File: src/rtl/pc_unit.sv
// -----------------------------------------------------------------------------
// pc_unit -- program-counter unit for the Mano-style CPU.
//
// Owns the PC register and decides each cycle whether to clear, load or
// increment it from the timing signals, decoded opcode and skip conditions.
// Optional branch-trace FIFO records non-sequential PC changes.
//
// Build option: define PC_TRACE_EN to implement the trace FIFO; without it
// trace_valid/trace_data/trace_ovf are tied to 0 and trace_ready is ignored.
//
// Ports:
//   clk, rst_n            clock, asynchronous active-low reset
//   stall                 freeze PC and trace push this cycle
//   t, d                  one-hot timing T0..T7 and decoded opcode D0..D7
//   i, r                  IR[15] indirect bit, interrupt-cycle flip-flop
//   ir_b, dr, ac          IR low bits, data register, accumulator
//   e, fgi, fgo           E flag, input/output flags
//   ar                    PC load source
//   pc                    program counter
//   pc_clr/pc_inr/pc_load action taken this cycle (combinational)
//   skip                  increment caused by a skip condition
//   trace_valid/ready     trace FIFO pop handshake
//   trace_data            {cause[1:0], from_pc}; 0=skip 1=BUN 2=BSA 3=interrupt
//   trace_ovf             sticky, a trace entry was dropped
// -----------------------------------------------------------------------------
module pc_unit #(
    parameter int ADDR_W      = 12,
    parameter int DATA_W      = 16,
    parameter int INT_BASE    = 0,
    parameter int TRACE_DEPTH = 8
) (
    input  logic              clk,
    input  logic              rst_n,
    input  logic              stall,
    input  logic [7:0]        t,
    input  logic [7:0]        d,
    input  logic              i,
    input  logic              r,
    input  logic [DATA_W-1:0] ir_b,
    input  logic [DATA_W-1:0] dr,
    input  logic [DATA_W-1:0] ac,
    input  logic              e,
    input  logic              fgi,
    input  logic              fgo,
    input  logic [ADDR_W-1:0] ar,
    output logic [ADDR_W-1:0] pc,
    output logic              pc_clr,
    output logic              pc_inr,
    output logic              pc_load,
    output logic              skip,
    output logic              trace_valid,
    input  logic              trace_ready,
    output logic [ADDR_W+1:0] trace_data,
    output logic              trace_ovf
);

    logic [ADDR_W-1:0] pc_reg;

    logic clr_req, load_req, seq_inc, isz_skip, reg_skip, io_skip, skip_req;

    // Raw requests, before priority and stall gating
    assign clr_req  = r & t[1];
    assign load_req = (d[4] & t[4]) | (d[5] & t[5]);
    assign seq_inc  = (~r & t[1]) | (r & t[2]);
    assign isz_skip = d[6] & t[6] & (dr == '0);
    assign reg_skip = d[7] & ~i & t[3] &
                      ((ir_b[4] & ~ac[DATA_W-1]) |
                       (ir_b[3] &  ac[DATA_W-1]) |
                       (ir_b[2] & (ac == '0))    |
                       (ir_b[1] & ~e));
    assign io_skip  = d[7] & i & t[3] & ((ir_b[9] & fgi) | (ir_b[8] & fgo));
    assign skip_req = isz_skip | reg_skip | io_skip;

    // clear > load > increment; only the winner's strobe is raised
    assign pc_clr  = ~stall & clr_req;
    assign pc_load = ~stall & ~clr_req & load_req;
    assign pc_inr  = ~stall & ~clr_req & ~load_req & (seq_inc | skip_req);
    assign skip    = pc_inr & skip_req;

    always_ff @(posedge clk or negedge rst_n) begin
        if (!rst_n) begin
            pc_reg <= '0;
        end else if (pc_clr) begin
            pc_reg <= ADDR_W'(INT_BASE);
        end else if (pc_load) begin
            pc_reg <= ar;
        end else if (pc_inr) begin
            pc_reg <= pc_reg + 1'b1;   // wraps silently
        end
    end

    assign pc = pc_reg;

`ifdef PC_TRACE_EN
    localparam int PW = $clog2(TRACE_DEPTH);
    localparam int TW = ADDR_W + 2;

    logic [TW-1:0] trace_mem [TRACE_DEPTH];
    logic [PW:0]   wr_ptr_reg, rd_ptr_reg;   // extra MSB distinguishes full/empty
    logic          ovf_reg;
    logic          fifo_empty, fifo_full, push, pop, push_ok;
    logic [1:0]    cause;

    assign fifo_empty = (wr_ptr_reg == rd_ptr_reg);
    assign fifo_full  = (wr_ptr_reg[PW] != rd_ptr_reg[PW]) &&
                        (wr_ptr_reg[PW-1:0] == rd_ptr_reg[PW-1:0]);

    // Strobes already carry the stall gating, so a stalled cycle never pushes
    assign push    = pc_clr | pc_load | skip;
    assign pop     = ~fifo_empty & trace_ready;
    // A pop on the same edge frees the slot the push lands in
    assign push_ok = push & (~fifo_full | pop);

    assign cause = pc_clr  ? 2'd3 :
                   pc_load ? ((d[4] & t[4]) ? 2'd1 : 2'd2) :
                             2'd0;

    always_ff @(posedge clk) begin
        if (push_ok) begin
            trace_mem[wr_ptr_reg[PW-1:0]] <= {cause, pc_reg};
        end
    end

    always_ff @(posedge clk or negedge rst_n) begin
        if (!rst_n) begin
            wr_ptr_reg <= '0;
            rd_ptr_reg <= '0;
            ovf_reg    <= 1'b0;
        end else begin
            if (push_ok) begin
                wr_ptr_reg <= wr_ptr_reg + 1'b1;
            end
            if (pop) begin
                rd_ptr_reg <= rd_ptr_reg + 1'b1;
            end
            if (push & ~push_ok) begin
                ovf_reg <= 1'b1;
            end
        end
    end

    assign trace_valid = ~fifo_empty;
    // Forced to 0 when empty so stale or uninitialised storage never leaks out
    assign trace_data  = fifo_empty ? '0 : trace_mem[rd_ptr_reg[PW-1:0]];
    assign trace_ovf   = ovf_reg;

    logic unused_ok;
    assign unused_ok = &{1'b0, ir_b[DATA_W-1:10], ir_b[7:5], ir_b[0], d[3:0], t[7], t[0]};
`else
    assign trace_valid = 1'b0;
    assign trace_data  = '0;
    assign trace_ovf   = 1'b0;

    logic unused_ok;
    assign unused_ok = &{1'b0, ir_b[DATA_W-1:10], ir_b[7:5], ir_b[0], d[3:0], t[7], t[0],
                         trace_ready};
`endif

endmodule

File: config.mk
export PLATFORM = asap7
export DESIGN_NAME = pc_unit
export DESIGN_NICKNAME = d
export VERILOG_FILES = /design/src/rtl/pc_unit.sv
export SDC_FILE = /design/constraint.sdc
export NUM_CORES = 1
export LEC_CHECK = 0
export BUFFER_PORTS_ARGS = -buffer_cell BUFx2_ASAP7_75t_R
export CAP_MARGIN = 20
export CORE_MARGIN = 2
export CORE_UTILIZATION = 44
export CORNER = TC
export CTS_CLUSTER_SIZE = 12
export DETAILED_ROUTE_END_ITERATION = 8
export GPL_TIMING_DRIVEN = 1
export HOLD_SLACK_MARGIN = 5.0
export PLACE_DENSITY = 0.87
export SYNTH_ARGS = -nofsm -noshare
export SYNTH_HDL_FRONTEND = slang
export SYNTH_SLANG_ARGS = --single-unit
File: constraint.sdc
# times in ps, capacitances in fF
create_clock -name clk -period 730 [get_ports clk]
set_clock_uncertainty 10 [all_clocks]
set_input_delay 0 -clock clk [delete_from_list [all_inputs] [get_ports clk]]
set_output_delay 0 -clock clk [all_outputs]
set_load 0.5 [all_outputs]
==> out/results.ini, run 1 <==
[final_layout]
diodes = 0
design_area_um2 = 27.3
syn_to_final_growth_pct = 52.2
nets = 368
fillers = 227
finish.cell_count_without_fillers = 328
layout_commonest_cell = BUFx2
multiInputGateArea_um2 = 10.6
drive_above_1_share = 0.518
largest_reg_flops = 12
layout.cells.most_common_list = 114 x BUFx2, 23 x INVx1, 23 x AO21x1
seq_area_um2 = 4.55

[clocking]
worstSkewPairLatency_ps = 41
cts_root_buf = BUFx2
ctsHtreeMaxLevel = 1
cts_tree = done
numCtsBuffers = 3
cts.sinks = 12
cts_buffer_depth = 2
cts_setup_buffers = 0
clk_pin_slew_ps = 24

[placement]
port_buffers = 83
place_inst = 296
dpl_worst_slack_ps = 402
place.gp.congestion = 0.555
place_hpwl_um = 523
post_dp_cell_area_um2 = 24.8

[detailed_routing]
drt-total-wl_um = 610
routedWlPerCell_um = 1.86
first_pass_iters = 3
vias_per_cell = 5.91
drc_errors = 0
drt_iter0_drc = 29
antenna_left = 0
num_vias = 1940

[power]
leakage_nw = 20.9
p_per_area_nw_per_um2 = 2670
internal_power_mw = 0.0472
power.share.clock = 0.213
power_frac_seq = 0.306
power_switching_mw = 0.0256
worst_ir_drop_vdd_uv = 892
switching_share = 0.352
pwr-share-comb = 0.482

[timing]
setup_slack_ps = 397
drv_slew = 0
fin_tns_setup_ps = 0
min_period_ps = 333
hold_slack_ps = 4.65
hold_viol = 0
setup_violations = 0
slew_headroom = 0.719
finalCritPeriodShare = 0.456
grt_setup_unrepaired = false
fmax_ghz = 3.00
worstMarginPinSlew_ps = 89.9

[worst_setup_path]
crit_required_ps = 756
r2r_setup_slack_ps = 397
cp-start-kind = flip-flop
path_class = flip-flop to flip-flop
slowest_delay_ps = 82
arrival_ps = 359
cpMaxStageDelayCell = DFFASRHQNx1
worstSetupStartpoint = pc[0]
critPathMaxFanout = 7
path_common_cell = OA21x2
crit_end = pc[11]
timing.rr.end = pc[11]
reg2reg_from = pc[0]
reg2reg_depth = 6
end_kind = flip-flop
crit_chain = OR4x2, OR5x1, OR2x2, OA21x2, OA21x2, AO221x2

[synthesis]
synthesis.instances = 163
yosys_warnings = 1
syn_area_per_cell_um2 = 0.110
synthFlopType = DFFASRHQNx1
synth.distinct_cells = 30
async_flop_share = 1.00
netlist_area_um2 = 17.9
synth_seq_area_share = 0.254
synth_seq_cells = 12

[die]
fp.dieH_um = 10.4
io_pins = 117
rows = 23
core_area_um2 = 39.2
die_area_um2 = 108
initial_core_util = 0.456
die_w_um = 10.4

[global_routing]
grt_pass1_wl_um = 945
grtUsageTotal = 0.0669
use_m4 = 0.0772
grt_overflow = 0
grt_pass1_vias = 1939
grt_use_m3 = 0.121
use_m2 = 0.110
grt_most_used_layer = M3
grt_start_max_net_pins = 20

[hold_path]
hold_path_class = primary input to flip-flop
min_from = ar[4]

[outcome]
status = complete, no violations

[job]
cap_violations = 0

-- area by class of cell --
class                           count  area share
Clock buffer                        4      0.0144
Tie cell                           28      0.0449
Timing Repair Buffer              111       0.297
Inverter                           24      0.0391
Multi-Input combinational cell    103       0.388
Sequential cell                    12       0.167
Tap cell                           46      0.0492
-- power groups by stage --
stage	logic, mW	clock network [mW]	registers (mW)
after CTS	0.0352	0.0155	0.0222
after global placement	0.0316	0	0.0226
after global routing	0.0370	0.0160	0.0225
final	0.0351	0.0155	0.0223
after detailed placement	0.0320	0	0.0226
after floorplan	0.0212	0	0.0219
-- synthesized netlist by cell type (all sizes together), types with 3 or more instances --
library cell	instances	area (um^2)
AND4	3	0.306
OR3	6	0.525
AND3	8	0.700
AND2	4	0.350
OR4	10	1.05
NAND2	4	0.350
INV	24	1.06
OA21	14	1.43
BUF	22	1.62
DFFASRHQN	12	4.55
OR5	5	0.583
AO21	23	2.01
OR2	6	0.525
AO32	3	0.350
NOR2	3	0.262
AO221	3	0.452
-- stage by stage --
stage | total power [mW] | utilization
2_1_floorplan | 0.0431 | -
3_5_place_dp | 0.0546 | 0.632
3_3_place_gp | 0.0542 | 0.632
5_1_grt | 0.0756 | 0.695
4_1_cts | 0.0729 | 0.695
6_report | 0.0729 | 0.695
-- routing by layer --
layer / vias up / routed length [um]
M7: - / 0
M6: 0 / 0
M5: 0 / 29
M4: 27 / 146
M3: 172 / 251
M2: 960 / 184
M1: 781 / -
-- cell families after synthesis --
kind of cell / after synthesis / share of synthesized area
flops: 12 / 0.254
compound gates: 53 / 0.322
buf+inv: 46 / 0.150
other cells: 2 / 0.00489
simple gates: 50 / 0.269
-- worst max-delay path: cells and delay by family (launching register included) --
kind               cells  cell delay, ps
DFF                    1              82
AOI/OAI and AO/OA      3              81
and+or+nand+nor        3             153
-- what timing repair did --
action | CTS | global route
gates resized for setup | 0 | 0
hold endpoints to repair | 24 | 0
hold buffers | 28 | 0
-- how the worst min path moves through the flow --
stage | endpoint | slack (ps) | cells past startpoint
floorplan | pc[0] | -31 | 0
finish | pc[4] | 5 | 4
global route | pc[4] | 6 | 4
detailed placement | pc[3] | -4 | 1
global placement | pc[3] | -4 | 1
CTS | pc[4] | 6 | 4
(Power assumes the default switching activity.)
==> run 2: changes to the inputs <==
--- a/config.mk
+++ b/config.mk
@@ -5,6 +5,7 @@
 export SDC_FILE = /design/constraint.sdc
 export NUM_CORES = 1
 export LEC_CHECK = 0
+export ABC_AREA = 1
 export BUFFER_PORTS_ARGS = -buffer_cell BUFx2_ASAP7_75t_R
 export CAP_MARGIN = 20
 export CORE_MARGIN = 2
@@ -14,7 +15,7 @@
 export DETAILED_ROUTE_END_ITERATION = 8
 export GPL_TIMING_DRIVEN = 1
 export HOLD_SLACK_MARGIN = 5.0
-export PLACE_DENSITY = 0.87
+export PLACE_DENSITY = 0.83
 export SYNTH_ARGS = -nofsm -noshare
 export SYNTH_HDL_FRONTEND = slang
 export SYNTH_SLANG_ARGS = --single-unit
==> constraint.sdc (replaced) <==
# times in ps, capacitances in fF
create_clock -name clk -period 313 [get_ports clk]
set_clock_uncertainty 10 [all_clocks]
set_input_delay 0 -clock clk [delete_from_list [all_inputs] [get_ports clk]]
set_output_delay 0 -clock clk [all_outputs]
set_load 0.5 [all_outputs]
==> out/results.ini, run 2 <==
[die]
core_area_um2 = 47.0
io_pins = 117
die_area_um2 = 121
initial_core_util = 0.461
die_w_um = 11.0
fp.dieH_um = 11.0
rows = 25

[synthesis]
synth_most_common_cell = INVx1
synth_top_cell_area_share = 0.210
async_flop_share = 1.00
syn_area_per_cell_um2 = 0.110
yosys.area.top_type = DFFASRHQNx1
synthesis.instances = 198
netlist_area_um2 = 21.7
yosys_warnings = 1
synth.top_cells.by_count = 36 x INVx1, 26 x NOR2x1, 21 x OAI21x1, 18 x BUFx2
synth_seq_cells = 12
synthFlopType = DFFASRHQNx1
synth_area_leaders = DFFASRHQNx1 21%, OAI21x1 11%, NAND3x1 11%
synth.distinct_cells = 25
synth_seq_area_share = 0.210

[global_routing]
grt_pass1_vias = 1986
grt_start_max_net_pins = 18
grt_overflow = 0
grtUsageTotal = 0.0587
grt_pass1_wl_um = 935

[worst_setup_path]
path_class = flip-flop to flip-flop
slowest_delay_ps = 66
r2r_setup_slack_ps = 23
reg2reg_from = pc[1]
timing.rr.end = pc[9]
cp-start-kind = flip-flop
end_kind = flip-flop
crit_required_ps = 326
cp_top_family = simple AND/OR/NAND/NOR gates
arrival_ps = 303
cpMaxStageDelayCell = DFFASRHQNx1
crit_chain = NOR2x1, NAND3x1, NOR3x1, NAND3x1, AO21x1, OAI21x1, BUFx2, OAI21x1
worst-path-buf-inv = 1
reg2reg_depth = 8
critPathMaxFanout = 4

[timing]
finalCritPeriodShare = 0.927
hold_viol = 0
fmax_ghz = 3.45
grt_setup_unrepaired = false
min_period_ps = 290
drv_slew = 0
setup_violations = 0
slew_headroom = 0.522
worstMarginPinSlew_ps = 153
fin_tns_setup_ps = 0

[clocking]
cts_setup_buffers = 0
cts_buffer_depth = 2
ctsHtreeMaxLevel = 1
cts_tree = done
clk_pin_slew_ps = 24
worstSkewPairLatency_ps = 41
cts_root_buf = BUFx2
cts_resized = 0
numCtsBuffers = 3
cts.sinks = 12

[final_layout]
drive_above_1_share = 0.438
syn_to_final_growth_pct = 43.8
largest_reg_flops = 12
layout_commonest_cell = BUFx2
nets = 407
layout.cells.most_common_list = 115 x BUFx2, 36 x INVx1, 26 x NOR2x1
diodes = 0
fillers = 285

[job]
cap_violations = 0

[hold_path]
hold_depth = 5
holdPathEnd = pc[11]
hold_path_class = primary input to flip-flop
min_from = ar[11]

[detailed_routing]
first_pass_iters = 2
vias_per_cell = 5.34
drt_iter0_drc = 17
routedWlPerCell_um = 1.61
drt-total-wl_um = 594
drc_errors = 0
antenna_left = 0
num_vias = 1977

[placement]
port_buffers = 83
place_hpwl_um = 521
place.gp.congestion = 0.526

[power]
p_per_area_nw_per_um2 = 6590
worst_ir_drop_vdd_uv = 1540
leakage_nw = 22.7
p_total_mw = 0.206

[outcome]
status = complete, no violations

run 2: cell count changes after synthesis, sizes merged, moves of 4 or more:
cell,delta
AO21,-16
AOI21,+4
INV,+13
NAND2,+12
NAND3,+14
NOR2,+23
NOR3,+4
OA21,-4
OAI21,+21
OR2,-4
OR3,-4
OR4,-10
OR5,-5
run 2: final cells by class:
class                      count  area [um^2]  area share
multi-input combinational    126         13.8       0.441
timing repair buffer         114         8.34       0.267
sequential                    12         4.55       0.146
inverter                      37         1.63      0.0524
tap                           50         1.46      0.0468
tie                           28         1.22      0.0393
clock buffer                   3        0.219     0.00701
run 2: cell families after synthesis:
logic type | Yosys count | share of synthesized area
AND/OR/NAND/NOR | 77 | 0.380
buffers and inverters | 58 | 0.152
AO/OA/AOI/OAI | 46 | 0.233
flip-flops | 12 | 0.210
XOR/XNOR | 3 | 0.0222
other | 2 | 0.00403
run 2: how the worst max path moves through the flow:
stage	from	endpoint	slack (ps)	cells after the start
after floorplan	pc[1]	pc[10]	42	7
after global placement	pc[1]	pc[10]	30	7
after detailed placement	pc[0]	pc[10]	27	7
after CTS	pc[0]	pc[9]	21	8
after global routing	pc[0]	pc[9]	8	8
final	pc[1]	pc[9]	23	8
run 2: timing repair:
| action | 4_1_cts | 5_1_grt |
|---|---|---|
| endpoints found under the setup margin | 0 | 0 |
| endpoints found under the hold margin | 24 | 0 |
| hold buffers | 29 | 0 |
run 2: routing by layer:
layer / wire (um) / track usage / vias to the layer above
M7: 0 / 0 / -
M6: 0 / 0 / 0
M5: 35 / 0.0208 / 0
M4: 121 / 0.0616 / 41
M3: 255 / 0.114 / 152
M2: 181 / 0.0934 / 959
M1: - / - / 825
run 2: power breakdown:
| part | total (mW) | internal (mW) | switching, mW |
|---|---|---|---|
| Combinational | 0.123 | 0.0626 | 0.0605 |
| Clock | 0.0253 | 0.00994 | 0.0153 |
| Sequential | 0.0573 | 0.0478 | 0.00949 |
run 2: worst min-delay path, cell delays in order:
cell and delay, ps:
BUFx2 15, BUFx2 17, OR2x2 22, NAND2x1 12, OAI21x1 9
run 2: through the flow:
stage / utilization / cells / area, um^2 / hold WS, ps / setup WS, ps
CTS: 0.663 / 370 / 31.2 / 5.33 / 20.7
global route: 0.663 / 370 / 31.2 / 5.74 / 7.79
floorplan: - / 224 / 22.8 / -31.2 / 42.0
detailed placement: 0.614 / 338 / 28.9 / -3.78 / 26.7
finish: 0.663 / 370 / 31.2 / 6.66 / 23.0
global placement: 0.614 / 338 / 28.9 / -4.36 / 30.2
==> run 3: changes to the inputs <==
--- a/config.mk
+++ b/config.mk
@@ -8,14 +8,17 @@
 export ABC_AREA = 1
 export BUFFER_PORTS_ARGS = -buffer_cell BUFx2_ASAP7_75t_R
 export CAP_MARGIN = 20
+export CELL_PAD_IN_SITES_DETAIL_PLACEMENT = 2
+export CELL_PAD_IN_SITES_GLOBAL_PLACEMENT = 2
+export CORE_ASPECT_RATIO = 0.6
 export CORE_MARGIN = 2
-export CORE_UTILIZATION = 44
+export CORE_UTILIZATION = 23
 export CORNER = TC
 export CTS_CLUSTER_SIZE = 12
 export DETAILED_ROUTE_END_ITERATION = 8
 export GPL_TIMING_DRIVEN = 1
 export HOLD_SLACK_MARGIN = 5.0
-export PLACE_DENSITY = 0.83
+export PLACE_DENSITY_LB_ADDON = 0.1
 export SYNTH_ARGS = -nofsm -noshare
 export SYNTH_HDL_FRONTEND = slang
 export SYNTH_SLANG_ARGS = --single-unit
==> out/results.ini, run 3 (synthesis gave the netlist of run 2 again) <==
[final_layout]
largest_reg_flops = 12
multiInputGateArea_um2 = 13.8
seq_area_um2 = 4.55
post-route-util = 0.353
drive_above_1_share = 0.450
diodes = 0
fillers = 637
layout.cells.most_common_list = 115 x BUFx2, 36 x INVx1, 26 x NOR2x1
nets = 413
syn_to_final_growth_pct = 48.0
layout_commonest_cell = BUFx2

[detailed_routing]
antenna_left = 0
drc_errors = 0
vias_per_cell = 5.45
first_pass_iters = 3
drt-total-wl_um = 733
routedWlPerCell_um = 1.92
drt_iter0_drc = 25
num_vias = 2075

[die]
initial_core_util = 0.239
rows = 27
die_w_um = 16.5
core_area_um2 = 90.9
fp.dieH_um = 11.5
io_pins = 117
die_area_um2 = 191

[worst_setup_path]
cp_top_family = simple AND/OR/NAND/NOR gates
critPathMaxFanout = 4
path_class = flip-flop to flip-flop
arrival_ps = 312
worst-path-buf-inv = 2
cp-start-kind = flip-flop
crit_required_ps = 336
crit_chain = NOR2x1, NAND3x1, NOR3x1, BUFx3, AO21x1, AO21x1, OAI21x1, BUFx2, OAI21x1
cpMaxStageDelayCell = DFFASRHQNx1
end_kind = flip-flop
slowest_delay_ps = 69

[clocking]
cts.sinks = 12
cts_tree = done
numCtsBuffers = 3
clk_pin_slew_ps = 18
cts_setup_buffers = 0
worstSkewPairLatency_ps = 50
cts_resized = 0
cts_root_buf = BUFx4
cts_buffer_depth = 2
ctsHtreeMaxLevel = 1
hold_buffers = 32

[power]
worst_ir_drop_vdd_uv = 1370
p_per_area_nw_per_um2 = 7140
leakage_nw = 23.9

[global_routing]
grt_overflow = 0
grt_pass1_vias = 2202
grtUsageTotal = 0.0477
grt_pass1_wl_mm = 1.15
grt_start_max_net_pins = 18

[job]
cap_violations = 0

[placement]
place.gp.congestion = 0.512
port_buffers = 83
place_hpwl_um = 639
dpl_worst_slack_ps = 29.1

[timing]
grt_setup_unrepaired = false
fin_tns_setup_ps = 0
hold_viol = 0
worstMarginPinSlew_ps = 91.9
finalCritPeriodShare = 0.924
fmax_ghz = 3.46
setup_violations = 0
slew_headroom = 0.713
setup_slack_ps = 23.8
drv_slew = 0
min_period_ps = 289

[outcome]
status = complete, no violations

[hold_path]
hold_path_class = primary input to flip-flop

## run 3: cell count changes in the layout (fill, tap and decap cells not counted)
cell	change
BUFx3	+2
BUFx4	+3
BUFx6f	+1
BUFx8	+1
## run 3: worst reg2reg max path, stage by stage, from the launching register on
cell	delay, ps
DFFASRHQNx1	69
NOR2x1	32
NAND3x1	24
NOR3x1	24
BUFx3	26
AO21x1	18
AO21x1	23
OAI21x1	12
BUFx2	23
OAI21x1	11
## run 3: path summary, 6_finish.rpt
check                      start    end  slack (ps)  depth (start not counted)
setup reg to reg           pc[1]  pc[9]          24                          9
hold / removal             ar[7]  pc[7]           8                          6
hold reg to reg            pc[5]  pc[5]          79                          3
setup / recovery           pc[1]  pc[9]          24                          9
min in group asynchronous  rst_n  pc[4]          20                          6
max in group asynchronous  rst_n  pc[8]         253                          6
## run 3: stage by stage
stage | power [mW] | cell area [um^2] | hold slack [ps] | instances
after floorplan | 0.142 | 22.8 | -31.2 | 224
after global placement | 0.177 | 29.3 | -1.75 | 345
after detailed placement | 0.178 | 29.3 | -1.24 | 345
after CTS | 0.232 | 32.1 | 7.47 | 381
after global routing | 0.242 | 32.1 | 9.89 | 381
final | 0.229 | 32.1 | 8.48 | 381
## run 3: cell type report
cell class              count  share of cell area
multi-input cells         126               0.429
repair buffers            120               0.277
flip-flops and latches     12               0.142
inverters                  37              0.0509
well taps                  54              0.0490
tie cells                  28              0.0381
clock buffers               4              0.0150
## run 3: report_power, final
part / internal, mW / switching (mW)
logic: 0.0641 / 0.0623
registers: 0.0479 / 0.00929
clock network: 0.0279 / 0.0176
total: 0.140 / 0.0892
## run 3: layer usage
metal | GRT usage | part of all wire | wire length, um
M5 | 0.0259 | 0.11 | 80
M3 | 0.0824 | 0.39 | 285
M2 | 0.0933 | 0.37 | 273
M4 | 0.0349 | 0.13 | 93
M6 | 0 | 0 | 0
M7 | 0 | 0 | 0
